**src/rtl/fetch_unit_hs.sv**
```systemverilog
// fetch_unit_hs -- RockWave fetch stage with a req/ack instruction-memory
// handshake, so memories of any latency can sit behind it.
//
// Build option: define FETCH_TIMEOUT_EN to build the fetch watchdog. With it,
// a fetch left unanswered for TIMEOUT WAIT cycles completes as a NOP and
// raises the sticky fetch_fault flag. Without it, WAIT lasts until ack and
// fetch_fault is constant 0.
//
// Ports
//   clk, rst            clock, synchronous active-high reset
//   phase_fetch         fetch phase from the state machine
//   phase_writeback     writeback phase; advances the PC
//   jump_state_wf       PC takes regdata_for_pc (word aligned) at writeback
//   regdata_for_pc      jump target
//   imem_req/imem_addr  registered request and word address to memory
//   imem_ack/imem_rdata memory response
//   curr_pc_fd          PC of the fetched instruction
//   next_pc_fd          curr_pc_fd + 4
//   inst, inst_valid    registered instruction and its valid flag
//   stall_fetch         hold the fetch phase (combinational)
//   fetch_fault         sticky watchdog flag
//
// Handshake: imem_req rises the cycle after a fetch is issued and stays high,
// with imem_addr stable, until the cycle after imem_ack (or watchdog expiry).
// imem_ack is only meaningful while the FSM is in WAIT; in IDLE it is ignored,
// which also drops a late ack belonging to a fetch cancelled by reset.

module fetch_unit_hs #(
  parameter int               XLEN         = 32,
  parameter int               AWIDTH       = 14,
  parameter logic [XLEN-1:0]  RESET_VECTOR = 32'h0000_0000,
  parameter int               TIMEOUT      = 16
) (
  input  logic              clk,
  input  logic              rst,
  input  logic              phase_fetch,
  input  logic              phase_writeback,
  input  logic              jump_state_wf,
  input  logic [XLEN-1:0]   regdata_for_pc,
  output logic              imem_req,
  output logic [AWIDTH-1:0] imem_addr,
  input  logic              imem_ack,
  input  logic [XLEN-1:0]   imem_rdata,
  output logic [XLEN-1:0]   curr_pc_fd,
  output logic [XLEN-1:0]   next_pc_fd,
  output logic [XLEN-1:0]   inst,
  output logic              inst_valid,
  output logic              stall_fetch,
  output logic              fetch_fault
);

  typedef enum logic {
    IDLE = 1'b0,
    WAIT = 1'b1
  } state_e;

  localparam logic [XLEN-1:0] PC_STEP  = XLEN'(4);
  localparam logic [XLEN-1:0] NOP_INST = XLEN'(32'h0000_0013);

  state_e            state_q, state_d;
  logic [XLEN-1:0]   pc_q, pc_d;
  logic [XLEN-1:0]   issue_pc_q, issue_pc_d;  // PC at issue; writeback may move pc_q mid-fetch
  logic              req_q, req_d;
  logic [AWIDTH-1:0] addr_q, addr_d;
  logic [XLEN-1:0]   curr_q, curr_d;
  logic [XLEN-1:0]   next_q, next_d;
  logic [XLEN-1:0]   inst_q, inst_d;
  logic              valid_q, valid_d;
  logic              done;

  // Jump targets are forced word aligned, so the low two bits are dropped.
  logic unused_bits;
  assign unused_bits = ^regdata_for_pc[1:0];

`ifdef FETCH_TIMEOUT_EN
  logic [7:0] timer_q, timer_d;
  logic       fault_q, fault_d;
`endif

  always_comb begin
    state_d    = state_q;
    pc_d       = pc_q;
    issue_pc_d = issue_pc_q;
    req_d      = req_q;
    addr_d     = addr_q;
    curr_d     = curr_q;
    next_d     = next_q;
    inst_d     = inst_q;
    valid_d    = valid_q;
    done       = 1'b0;
`ifdef FETCH_TIMEOUT_EN
    timer_d    = timer_q;
    fault_d    = fault_q;
`endif

    if (phase_writeback) begin
      pc_d = jump_state_wf ? {regdata_for_pc[XLEN-1:2], 2'b00} : pc_q + PC_STEP;
    end

    case (state_q)
      IDLE: begin
        if (phase_fetch) begin
          state_d    = WAIT;
          req_d      = 1'b1;
          addr_d     = pc_q[AWIDTH+1:2];
          issue_pc_d = pc_q;
          valid_d    = 1'b0;
`ifdef FETCH_TIMEOUT_EN
          timer_d    = 8'd0;
`endif
        end
      end
      WAIT: begin
        // Ack beats a watchdog expiry landing in the same cycle.
        if (imem_ack) begin
          done   = 1'b1;
          inst_d = imem_rdata;
        end
`ifdef FETCH_TIMEOUT_EN
        else if (timer_q == 8'(TIMEOUT - 1)) begin
          done    = 1'b1;
          inst_d  = NOP_INST;
          fault_d = 1'b1;
        end else begin
          timer_d = timer_q + 8'd1;
        end
`endif
      end
      default: state_d = IDLE;
    endcase

    if (done) begin
      state_d = IDLE;
      req_d   = 1'b0;
      valid_d = 1'b1;
      curr_d  = issue_pc_q;
      next_d  = issue_pc_q + PC_STEP;
    end
  end

  always_ff @(posedge clk) begin
    if (rst) begin
      state_q    <= IDLE;
      pc_q       <= RESET_VECTOR;
      issue_pc_q <= '0;
      req_q      <= 1'b0;
      addr_q     <= '0;
      curr_q     <= '0;
      next_q     <= '0;
      inst_q     <= '0;
      valid_q    <= 1'b0;
`ifdef FETCH_TIMEOUT_EN
      timer_q    <= 8'd0;
      fault_q    <= 1'b0;
`endif
    end else begin
      state_q    <= state_d;
      pc_q       <= pc_d;
      issue_pc_q <= issue_pc_d;
      req_q      <= req_d;
      addr_q     <= addr_d;
      curr_q     <= curr_d;
      next_q     <= next_d;
      inst_q     <= inst_d;
      valid_q    <= valid_d;
`ifdef FETCH_TIMEOUT_EN
      timer_q    <= timer_d;
      fault_q    <= fault_d;
`endif
    end
  end

  assign stall_fetch = ((state_q == IDLE) & phase_fetch) |
                       ((state_q == WAIT) & ~imem_ack);
  assign imem_req    = req_q;
  assign imem_addr   = addr_q;
  assign curr_pc_fd  = curr_q;
  assign next_pc_fd  = next_q;
  assign inst        = inst_q;
  assign inst_valid  = valid_q;
`ifdef FETCH_TIMEOUT_EN
  assign fetch_fault = fault_q;
`else
  assign fetch_fault = 1'b0;
`endif

endmodule

```
**config.mk**
```make
export PLATFORM = ihp-sg13g2
export DESIGN_NAME = fetch_unit_hs
export DESIGN_NICKNAME = d
export VERILOG_FILES = /design/src/rtl/fetch_unit_hs.sv
export SDC_FILE = /design/constraint.sdc
export NUM_CORES = 1
export LEC_CHECK = 0
export ABC_AREA = 1
export BUFFER_PORTS_ARGS = -buffer_cell sg13g2_buf_2
export CAP_MARGIN = 10
export CORE_MARGIN = 20
export CORE_UTILIZATION = 50
export DETAILED_ROUTE_END_ITERATION = 16
export GPL_ROUTABILITY_DRIVEN = 1
export PLACE_DENSITY_LB_ADDON = 0.25
export RECOVER_POWER = 50
export SYNTH_ARGS = -nofsm -noshare
export SYNTH_HDL_FRONTEND = slang
export SYNTH_SLANG_ARGS = --single-unit
```
**constraint.sdc**
```tcl
create_clock -name clk -period 3 [get_ports clk]
set_input_delay 0.15 -clock clk [delete_from_list [all_inputs] [get_ports clk]]
set_output_delay 0.15 -clock clk [all_outputs]
set_load 0.03 [all_outputs]
```
==> flow_metrics.env, run 1 <==
export IMPL_outcome="finished, violations left"
export IMPL_violations="max-fanout violations"
export IMPL_placed_cells=1203
export IMPL_initial_utilization=0.517
export IMPL_drv_cap=0
export IMPL_clk_pin_slew_worst_paths_ns=0.03
export IMPL_skew_ns=0.00593
export IMPL_drc_errors=0
export IMPL_cts_buffers=49
export IMPL_final_common_cell="buf_1"
export IMPL_die_w_um=204
export IMPL_regToRegStartpoint="issue_pc_q[3]"
export IMPL_htreeDepth=5
export IMPL_p_per_area_nw_per_um2=308
export IMPL_syn_area_um2=13400
export IMPL_fin_cells=1304
export IMPL_drt_pass1_iter_count=4
export IMPL_ys_seq_area_frac=0.565
export IMPL_timing_rr_end="next_pc_fd[30]"
export IMPL_hold_viol=0
export IMPL_cp_slowest_stage_delay_ns=0.22
export IMPL_vias_per_cell=5.07
export IMPL_period_minus_slack_ns=2.70
export IMPL_ctsResizeCount=0
export IMPL_detail_route_antenna_nets=0
export IMPL_reg2regPathDepth=21
export IMPL_synthFlopType="dfrbpq_1"
export IMPL_max_slew_margin_rel=0.905
export IMPL_clk_latency_ns=0.37
export IMPL_cp_data_required_time_ns=3.24
export IMPL_drv_fanout=1
export IMPL_setup_violations=0
export IMPL_syn_inst=870
export IMPL_min_period_over_period=0.901
export IMPL_grt_first_pass_wirelength_mm=45.2
export IMPL_coreArea_um2=26000
export IMPL_numPortBuffers=176
export IMPL_nets=1371
export IMPL_fin_ws_ns=0.298
export IMPL_cts_tree="built"
export IMPL_grt_max_degree=17
export IMPL_grt_usage=0.0935
export IMPL_gp_congestion=0.575
export IMPL_peakVddDrop_mv=8.93
export IMPL_ys_ff_latch=155
export IMPL_antenna_found_initial=0
export IMPL_clk_path_buf_depth=3
export IMPL_worstHoldStart="regdata_for_pc[4]"
export IMPL_cp_end_kind="register"
export IMPL_grt_pass1_vias=6891
export IMPL_avgSynthCellArea_um2=15.4
export IMPL_dieHeight_um=204
export IMPL_post_dp_hpwl_mm=21.8
export IMPL_rrSetupSlack_ns=0.30
export IMPL_mostFrequentLayoutCells="buf_1, dfrbpq_1, tiehi, inv_1, o21ai_1"
export IMPL_drtIter0Drc=307
export IMPL_wirelength_mm=29.4
export IMPL_hp_class="in2reg"
export IMPL_path_cells="nand2_2, nor2_2, nand4_1, nor2_2, nand4_1, nor2_2, nand3_1, nand2b_1, nor2_2, nand4_1, buf_2, nor2_2, nand2_2, nor2_2, nand3_1, nor2_2, nand3_1, nor2_2, nand2_2, xnor2_1, a21oi_1"
export IMPL_drv_slew=0
export IMPL_tightest_slew_ns=0.238
export IMPL_taps=0
export IMPL_slowest_stage="dfrbpq_1"
export IMPL_die_area_um2=41600
export IMPL_cp_max_fo=5
export IMPL_wl_metal3_mm=14.0
export IMPL_drive_gt1_frac=0.107
export IMPL_num_io_pins=184
export IMPL_ys_types=25
export IMPL_max_freq_mhz=370
export IMPL_cpMostUsedCell="nor2_2"
export IMPL_yosysWarnings=1
export IMPL_rows=42
export IMPL_cts_sinks=155
export IMPL_startpoint_type="register"
export IMPL_hold_path_depth=3
export IMPL_grt_ovfl_total=0
export IMPL_wl_metal4_um=540
export IMPL_p_leak_nw=600
export IMPL_critPathKind="reg2reg"
export IMPL_diodes=0
export IMPL_place_ws_ns=0.249
export IMPL_wl_metal2_mm=14.8
export IMPL_via_count=6605
export IMPL_arrival_ns=2.94
export IMPL_area_delta_synth_final_pct=35.1
export IMPL_holdPathEnd="pc_q[4]"
export IMPL_wl_per_cell_um=22.5
export IMPL_cts_root_buf="buf_8"
[what timing repair did]
action / CTS / global route
endpoints found under the setup margin: 0 / 8
setup buffers: 0 / 7
hold endpoints to repair: 41 / 0
hold buffers: 40 / 0
[critical path: cells and delay by family, from the launching register on]
family | cells | cell delay, ns
flops | 1 | 0.22
compound gates | 1 | 0.07
simple gates | 18 | 2.08
xor+xnor | 1 | 0.10
buf+inv | 1 | 0.11
[synth_stat cells (4+ instances only)]
master	n	area, um2
a21o_1	9	114
a21oi_1	76	689
a221oi_1	4	58.1
buf_1	61	443
buf_4	5	72.6
dfrbpq_1	155	7590
inv_1	146	795
nand2_1	119	864
nand2_2	4	43.5
nand2b_1	34	308
nand3_1	50	454
nand4_1	7	76.2
nor2_1	14	102
nor2_2	8	87.1
nor3_2	6	98.0
o21ai_1	151	1370
xnor2_1	10	145
[power breakdown]
part           total (mW)  internal [mW]  switching (mW)
combinational       0.361          0.129           0.231
clock                2.27           1.58           0.686
sequential           2.96           2.92          0.0477
total                5.59           4.63           0.965
[state kept, by name (all words and copies together), names as in the netlist]
name        flops
curr_pc_fd     30
inst_valid      1
state_q         1
next_pc_fd     30
pc_q           30
imem_req        1
inst           32
issue_pc_q     30
[worst max-delay path by stage]
| stage | startpoint | end | slack, ns | cells past startpoint |
|---|---|---|---|---|
| 2_1_floorplan | pc_q[3] | pc_q[31] | 0.59 | 18 |
| 3_3_place_gp | issue_pc_q[3] | next_pc_fd[30] | 0.35 | 20 |
| 3_5_place_dp | issue_pc_q[3] | next_pc_fd[30] | 0.25 | 20 |
| 4_1_cts | issue_pc_q[3] | next_pc_fd[30] | 0.25 | 20 |
| 5_1_grt | issue_pc_q[3] | next_pc_fd[29] | -0.03 | 22 |
| 6_report | issue_pc_q[3] | next_pc_fd[30] | 0.30 | 21 |
[cell type report]
type,instances,area [um2]
Clock inverter,5,27.2
Fill cell,1277,7840
Timing Repair Buffer,289,2580
Tie cell,160,1160
Multi-Input combinational cell,496,4450
Sequential cell,155,7590
Clock buffer,49,1500
Inverter,150,831
[through the flow]
step | power [mW] | TNS [ns] | util | area, um2 | hold slack (ns)
2_1_floorplan | 3.19 | 0 | - | 14600 | 0.249
3_3_place_gp | 3.31 | 0 | 0.620 | 16100 | 0.280
3_5_place_dp | 3.32 | 0 | 0.620 | 16100 | 0.285
4_1_cts | 5.62 | 0 | 0.704 | 18300 | 0.000113
5_1_grt | 5.76 | -0.0585 | 0.698 | 18100 | 0.00681
6_report | 5.59 | 0 | 0.698 | 18100 | 0.0103
[cells by family (layout without fill, tap and decap cells)]
logic type                after synthesis  in the layout  synth area share
AOI/OAI and AO/OA                     241            241             0.167
xor gates and xnor gates               10             10            0.0108
buffers and inverters                 217            493             0.102
DFF                                   155            155             0.565
other                                   2            160           0.00108
and+or+nand+nor                       245            245             0.153
[layer usage]
layer | GRT usage | up-vias | part of all wire
Metal1 | - | 3614 | -
Metal5 | 0 | - | 0.00031
Metal3 | 0.161 | 99 | 0.48
Metal2 | 0.219 | 2890 | 0.50
Metal4 | 0 | 2 | 0.018
(Power assumes the default switching activity.)
==> run 2, diff against run 1 <==
--- a/config.mk
+++ b/config.mk
@@ -6,12 +6,14 @@
 export NUM_CORES = 1
 export LEC_CHECK = 0
 export ABC_AREA = 1
-export BUFFER_PORTS_ARGS = -buffer_cell sg13g2_buf_2
+export ABC_CLOCK_PERIOD_IN_PS = 3000
+export BUFFER_PORTS_ARGS = -buffer_cell sg13g2_buf_4
 export CAP_MARGIN = 10
 export CORE_MARGIN = 20
 export CORE_UTILIZATION = 50
 export DETAILED_ROUTE_END_ITERATION = 16
 export GPL_ROUTABILITY_DRIVEN = 1
+export MAX_ROUTING_LAYER = Metal4
 export PLACE_DENSITY_LB_ADDON = 0.25
 export RECOVER_POWER = 50
 export SYNTH_ARGS = -nofsm -noshare
==> run 2 against run 1 <==
The flow still finishes with violations (max-fanout violations). Hold slack better by 0.018 ns. Core utilization up 1.6 points. Maximum frequency is 0.90% lower. Sequential share of layout area shrank 0.92 points. Via count up 2.8%. Critical path type unchanged. Largest power group unchanged. Highest routed layer is now Metal4.
==> flow_metrics.env, run 2 (synthesized netlist as in run 1, its figures left out) <==
export IMPL_startpoint_type="register"
export IMPL_min_period_over_period=0.909
export IMPL_critPathKind="reg2reg"
export IMPL_die_area_um2=41600
export IMPL_wl_metal2_mm=16.0
export IMPL_dieHeight_um=204
export IMPL_ctsResizeCount=0
export IMPL_peakVddDrop_mv=8.06
export IMPL_gp_congestion=0.717
export IMPL_drc_errors=0
export IMPL_hp_class="in2reg"
export IMPL_fill_cells=1213
export IMPL_cts_sinks=155
export IMPL_rows=42
export IMPL_fin_ws_ns=0.273
export IMPL_coreArea_um2=26000
export IMPL_rrSetupSlack_ns=0.27
export IMPL_area_delta_synth_final_pct=38.2
export IMPL_post_dp_hpwl_mm=22.3
export IMPL_clk_pin_slew_worst_paths_ns=0.03
export IMPL_place_ws_ns=0.200
export IMPL_drv_slew=0
export IMPL_p_per_area_nw_per_um2=304
export IMPL_drt_pass1_iter_count=4
export IMPL_mostFrequentLayoutCells="buf_1, dfrbpq_1, tiehi, inv_1, o21ai_1"
export IMPL_wl_metal3_mm=14.2
export IMPL_clk_path_buf_depth=3
export IMPL_vias_per_cell=5.19
export IMPL_regToRegStartpoint="issue_pc_q[3]"
export IMPL_setup_violations=0
export IMPL_diodes=0
export IMPL_tightest_slew_ns=0.342
export IMPL_grt_usage=0.138
export IMPL_reg2regPathDepth=22
export IMPL_timing_rr_end="next_pc_fd[30]"
export IMPL_grt_pass1_vias=7084
export IMPL_nets=1375
export IMPL_wl_per_cell_um=24.0
export IMPL_grt_ovfl_total=0
export IMPL_num_io_pins=184
export IMPL_drtIter0Drc=322
export IMPL_cts_buffers=49
export IMPL_initial_utilization=0.517
export IMPL_holdPathEnd="pc_q[7]"
export IMPL_wirelength_mm=31.3
export IMPL_grt_first_pass_wirelength_mm=47.6
export IMPL_seqCellArea_um2=7590
export IMPL_max_slew_margin_rel=0.864
export IMPL_arrival_ns=2.97
export IMPL_largest_reg_flops=32
export IMPL_antenna_found_initial=0
export IMPL_finalPower_mw=5.64
export IMPL_numPortBuffers=176
export IMPL_period_minus_slack_ns=2.73
export IMPL_cp_end_kind="register"
export IMPL_cts_root_buf="buf_8"
export IMPL_cp_max_fo=5
export IMPL_drive_gt1_frac=0.105
export IMPL_wl_metal4_mm=1.21
export IMPL_via_count=6789
export IMPL_final_common_cell="buf_1"
export IMPL_clk_latency_ns=0.37
export IMPL_grt_max_degree=17
export IMPL_drv_cap=0
export IMPL_taps=0
export IMPL_die_w_um=204
export IMPL_htreeDepth=5
export IMPL_violations="max-fanout violations"
export IMPL_detail_route_antenna_nets=0
export IMPL_hold_viol=0
export IMPL_outcome="finished, violations left"
export IMPL_drv_fanout=1
export IMPL_multi_input_area_um2=4450
export IMPL_hold_path_depth=3
export IMPL_max_freq_mhz=367
export IMPL_p_leak_nw=589
export IMPL_cp_data_required_time_ns=3.24
export IMPL_skew_ns=0.00854
export IMPL_worstHoldStart="regdata_for_pc[7]"
export IMPL_cts_tree="built"
## run 2: area by class of cell
class                   instances  area share
tie cells                     160      0.0626
inverters                     150      0.0442
clock inverters                 5     0.00147
flip-flops and latches        155       0.409
multi-input cells             496       0.240
clock buffers                  49      0.0811
repair buffers                293       0.162
## run 2: critical path: stages (launching register included)
cell and delay, ns:
dfrbpq_1 0.22, nand2_2 0.09, nor2_2 0.09, nand4_1 0.20, nor2_2 0.13, nand4_1 0.12, buf_2 0.12, nor2_2 0.07
nand3_1 0.12, nand2b_1 0.17, nor2_2 0.11, nand4_1 0.12, buf_2 0.12, nor2_2 0.07, nand2_2 0.07, nor2_2 0.08
nand3_1 0.14, nor2_2 0.10, nand3_1 0.14, nor2_2 0.09, nand2_2 0.06, xnor2_1 0.10, a21oi_1 0.06
## run 2: what timing repair did
| action | CTS | global route |
|---|---|---|
| endpoints found under the setup margin | 0 | 8 |
| setup buffers | 0 | 7 |
| hold buffers | 42 | 1 |
| endpoints found under the hold margin | 44 | 1 |
## run 2: through the flow
stage	cell area [um2]	util	TNS [ns]	cells	hold slack, ns
2_1_floorplan	14600	-	0	1028	0.249
3_3_place_gp	17100	0.657	0	1204	0.277
3_5_place_dp	17100	0.657	0	1204	0.288
4_1_cts	19300	0.742	0	1300	0.00234
5_1_grt	18600	0.714	-0.0109	1308	0.0243
6_report	18600	0.714	0	1308	0.0286
## run 2: worst max-delay path by stage
stage | from | end | slack, ns | depth (start not counted)
finish | issue_pc_q[3] | next_pc_fd[30] | 0.27 | 22
global route | issue_pc_q[3] | next_pc_fd[30] | -0.01 | 22
CTS | issue_pc_q[3] | next_pc_fd[30] | 0.19 | 20
detailed placement | issue_pc_q[3] | next_pc_fd[30] | 0.20 | 20
global placement | issue_pc_q[3] | next_pc_fd[30] | 0.33 | 20
floorplan | pc_q[3] | pc_q[31] | 0.59 | 18
## run 2: power by group
| part | internal [mW] | switching [mW] |
|---|---|---|
| Clock | 1.58 | 0.709 |
| Combinational | 0.150 | 0.237 |
| Sequential | 2.91 | 0.0489 |
## run 2: routing by layer
layer   global-route usage  up-vias  part of all wire
Metal4             0.00678        0             0.039
Metal5                   -        -                 0
Metal1                   -     3614                 -
Metal3               0.161      153              0.45
Metal2               0.241     3022              0.51
==> run 3, diff against run 2 <==
--- a/config.mk
+++ b/config.mk
@@ -6,7 +6,7 @@
 export NUM_CORES = 1
 export LEC_CHECK = 0
 export ABC_AREA = 1
-export ABC_CLOCK_PERIOD_IN_PS = 3000
+export ABC_CLOCK_PERIOD_IN_PS = 3200
 export BUFFER_PORTS_ARGS = -buffer_cell sg13g2_buf_4
 export CAP_MARGIN = 10
 export CORE_MARGIN = 20
@@ -15,7 +15,6 @@
 export GPL_ROUTABILITY_DRIVEN = 1
 export MAX_ROUTING_LAYER = Metal4
 export PLACE_DENSITY_LB_ADDON = 0.25
-export RECOVER_POWER = 50
 export SYNTH_ARGS = -nofsm -noshare
 export SYNTH_HDL_FRONTEND = slang
 export SYNTH_SLANG_ARGS = --single-unit
==> constraint.sdc (replaced) <==
create_clock -name clk -period 3.2 [get_ports clk]
set_input_delay 0.16 -clock clk [delete_from_list [all_inputs] [get_ports clk]]
set_output_delay 0.16 -clock clk [all_outputs]
set_load 0.03 [all_outputs]
==> run 3 against run 2 <==
The run still ends with max-fanout violations unresolved. Setup slack gained 0.077 ns. Non-clock buffer count shrank 8. First-iteration DRC count grew 34%. Power shrank 5.3%. Hold slack gained 0.011 ns. Largest power group unchanged.
==> flow_metrics.env, run 3 (synthesized netlist as in run 1, its figures left out) <==
export IMPL_wl_metal3_mm=14.5
export IMPL_final_area_um2=19300
export IMPL_final_common_cell="buf_4"
export IMPL_mostFrequentLayoutCells="buf_4, dfrbpq_1, tiehi, inv_1, o21ai_1"
export IMPL_wirelength_mm=31.7
export IMPL_hold_worst_slack_ns=0.0392
export IMPL_setup_tns_ns=0
export IMPL_hp_class="in2reg"
export IMPL_post_dp_hpwl_mm=22.5
export IMPL_detail_route_antenna_nets=0
export IMPL_holdPathEnd="pc_q[5]"
export IMPL_grt_ovfl_total=0
export IMPL_grt_max_degree=17
export IMPL_grt_pass1_vias=6974
export IMPL_clk_path_buf_depth=3
export IMPL_clk_pin_slew_worst_paths_ns=0.03
export IMPL_wl_per_cell_um=24.4
export IMPL_cp_max_fo=5
export IMPL_min_period_over_period=0.891
export IMPL_largest_reg_flops=32
export IMPL_coreArea_um2=26000
export IMPL_grt_usage=0.139
export IMPL_hold_path_depth=3
export IMPL_place_area_um2=17100
export IMPL_hold_viol=0
export IMPL_via_count=6769
export IMPL_violations="max-fanout violations"
export IMPL_cp_end_kind="register"
export IMPL_cts_sinks=155
export IMPL_antenna_found_initial=0
export IMPL_arrival_ns=3.10
export IMPL_p_per_area_nw_per_um2=277
export IMPL_outcome="finished, violations left"
export IMPL_max_freq_mhz=351
export IMPL_fin_cells=1300
export IMPL_startpoint_type="register"
export IMPL_num_io_pins=184
export IMPL_p_leak_nw=580
export IMPL_die_w_um=204
export IMPL_grt_first_pass_wirelength_mm=48.0
export IMPL_drv_slew=0
export IMPL_drive_gt1_frac=0.192
export IMPL_taps=0
export IMPL_drtIter0Drc=433
export IMPL_nets=1367
export IMPL_dieHeight_um=204
export IMPL_drt_pass1_iter_count=4
export IMPL_critPathKind="reg2reg"
export IMPL_peakVddDrop_mv=4.10
export IMPL_area_delta_synth_final_pct=43.8
export IMPL_htreeDepth=5
export IMPL_drv_cap=0
export IMPL_numPortBuffers=176
export IMPL_place_ws_ns=0.348
export IMPL_wl_metal4_um=562
export IMPL_cts_buffers=49
export IMPL_placed_cells=1201
export IMPL_reg2regPathDepth=20
export IMPL_initial_utilization=0.517
export IMPL_cp_data_required_time_ns=3.45
export IMPL_wl_metal2_mm=16.6
export IMPL_rrSetupSlack_ns=0.35
export IMPL_period_minus_slack_ns=2.85
export IMPL_regToRegStartpoint="issue_pc_q[3]"
export IMPL_cts_tree="built"
export IMPL_max_slew_margin_rel=0.863
export IMPL_setup_violations=0
export IMPL_drc_errors=0
export IMPL_vias_per_cell=5.21
export IMPL_tightest_slew_ns=0.344
export IMPL_cts_root_buf="buf_8"
export IMPL_worstHoldStart="regdata_for_pc[5]"
export IMPL_timing_rr_end="next_pc_fd[30]"
export IMPL_gp_congestion=0.720
export IMPL_die_area_um2=41600
export IMPL_diodes=0
export IMPL_fin_ws_ns=0.350
export IMPL_clk_latency_ns=0.38
export IMPL_drv_fanout=1
export IMPL_rows=42
export IMPL_rsz0062_at_grt="false"
export IMPL_skew_ns=0.0123
[run 3: worst max path at each step]
stage | cells after the start | endpoint | slack (ns) | startpoint
2_1_floorplan | 18 | pc_q[31] | 0.79 | pc_q[3]
3_3_place_gp | 17 | pc_q[29] | 0.46 | pc_q[3]
3_5_place_dp | 16 | pc_q[28] | 0.35 | pc_q[3]
4_1_cts | 16 | pc_q[28] | 0.34 | pc_q[3]
5_1_grt | 18 | pc_q[29] | 0.004 | pc_q[3]
6_report | 20 | next_pc_fd[30] | 0.35 | issue_pc_q[3]
[run 3: through the flow]
stage / util / total power [mW]
5_1_grt: 0.743 / 5.49
4_1_cts: 0.741 / 5.32
2_1_floorplan: - / 2.99
3_5_place_dp: 0.656 / 3.15
6_report: 0.743 / 5.34
3_3_place_gp: 0.656 / 3.14
[run 3: final cells by class]
type / instances / area (um2)
clock buffer: 49 / 1500
multi-input combinational: 496 / 4450
clock inverter: 5 / 27.2
sequential: 155 / 7590
tie: 160 / 1160
timing repair buffer: 285 / 3740
inverter: 150 / 831
fill: 1116 / 6680
[run 3: worst max-delay path: stages (launching register included)]
cell and delay, ns:
dfrbpq_1 0.23, nand2_2 0.09, nor2_2 0.09, nand4_1 0.19, nor2_2 0.13, nand4_1 0.20, nor2_2 0.12, nand3_1 0.14
nand2b_1 0.17, nor2_2 0.11, nand4_1 0.23, nor2_2 0.12, nand2_2 0.08, nor2_2 0.09, nand3_1 0.15, nor2_2 0.10
nand3_1 0.15, nor2_2 0.10, nand2_2 0.07, xnor2_1 0.10, a21oi_1 0.06
[run 3: power breakdown]
part	internal, mW	switching (mW)
combinational	0.171	0.224
sequential	2.73	0.0491
clock	1.49	0.680
total	4.39	0.953
[run 3: what timing repair did]
item | CTS | global route
resized for setup | 0 | 0
endpoints found under the hold margin | 43 | 2
hold buffers | 41 | 2
endpoints found under the setup margin | 0 | 2
setup buffers | 0 | 2
[run 3: metal layers]
layer | vias up | GRT usage | part of all wire
Metal5 | - | - | 0
Metal1 | 3591 | - | -
Metal2 | 3066 | 0.247 | 0.52
Metal4 | 0 | 0.000741 | 0.018
Metal3 | 112 | 0.163 | 0.46
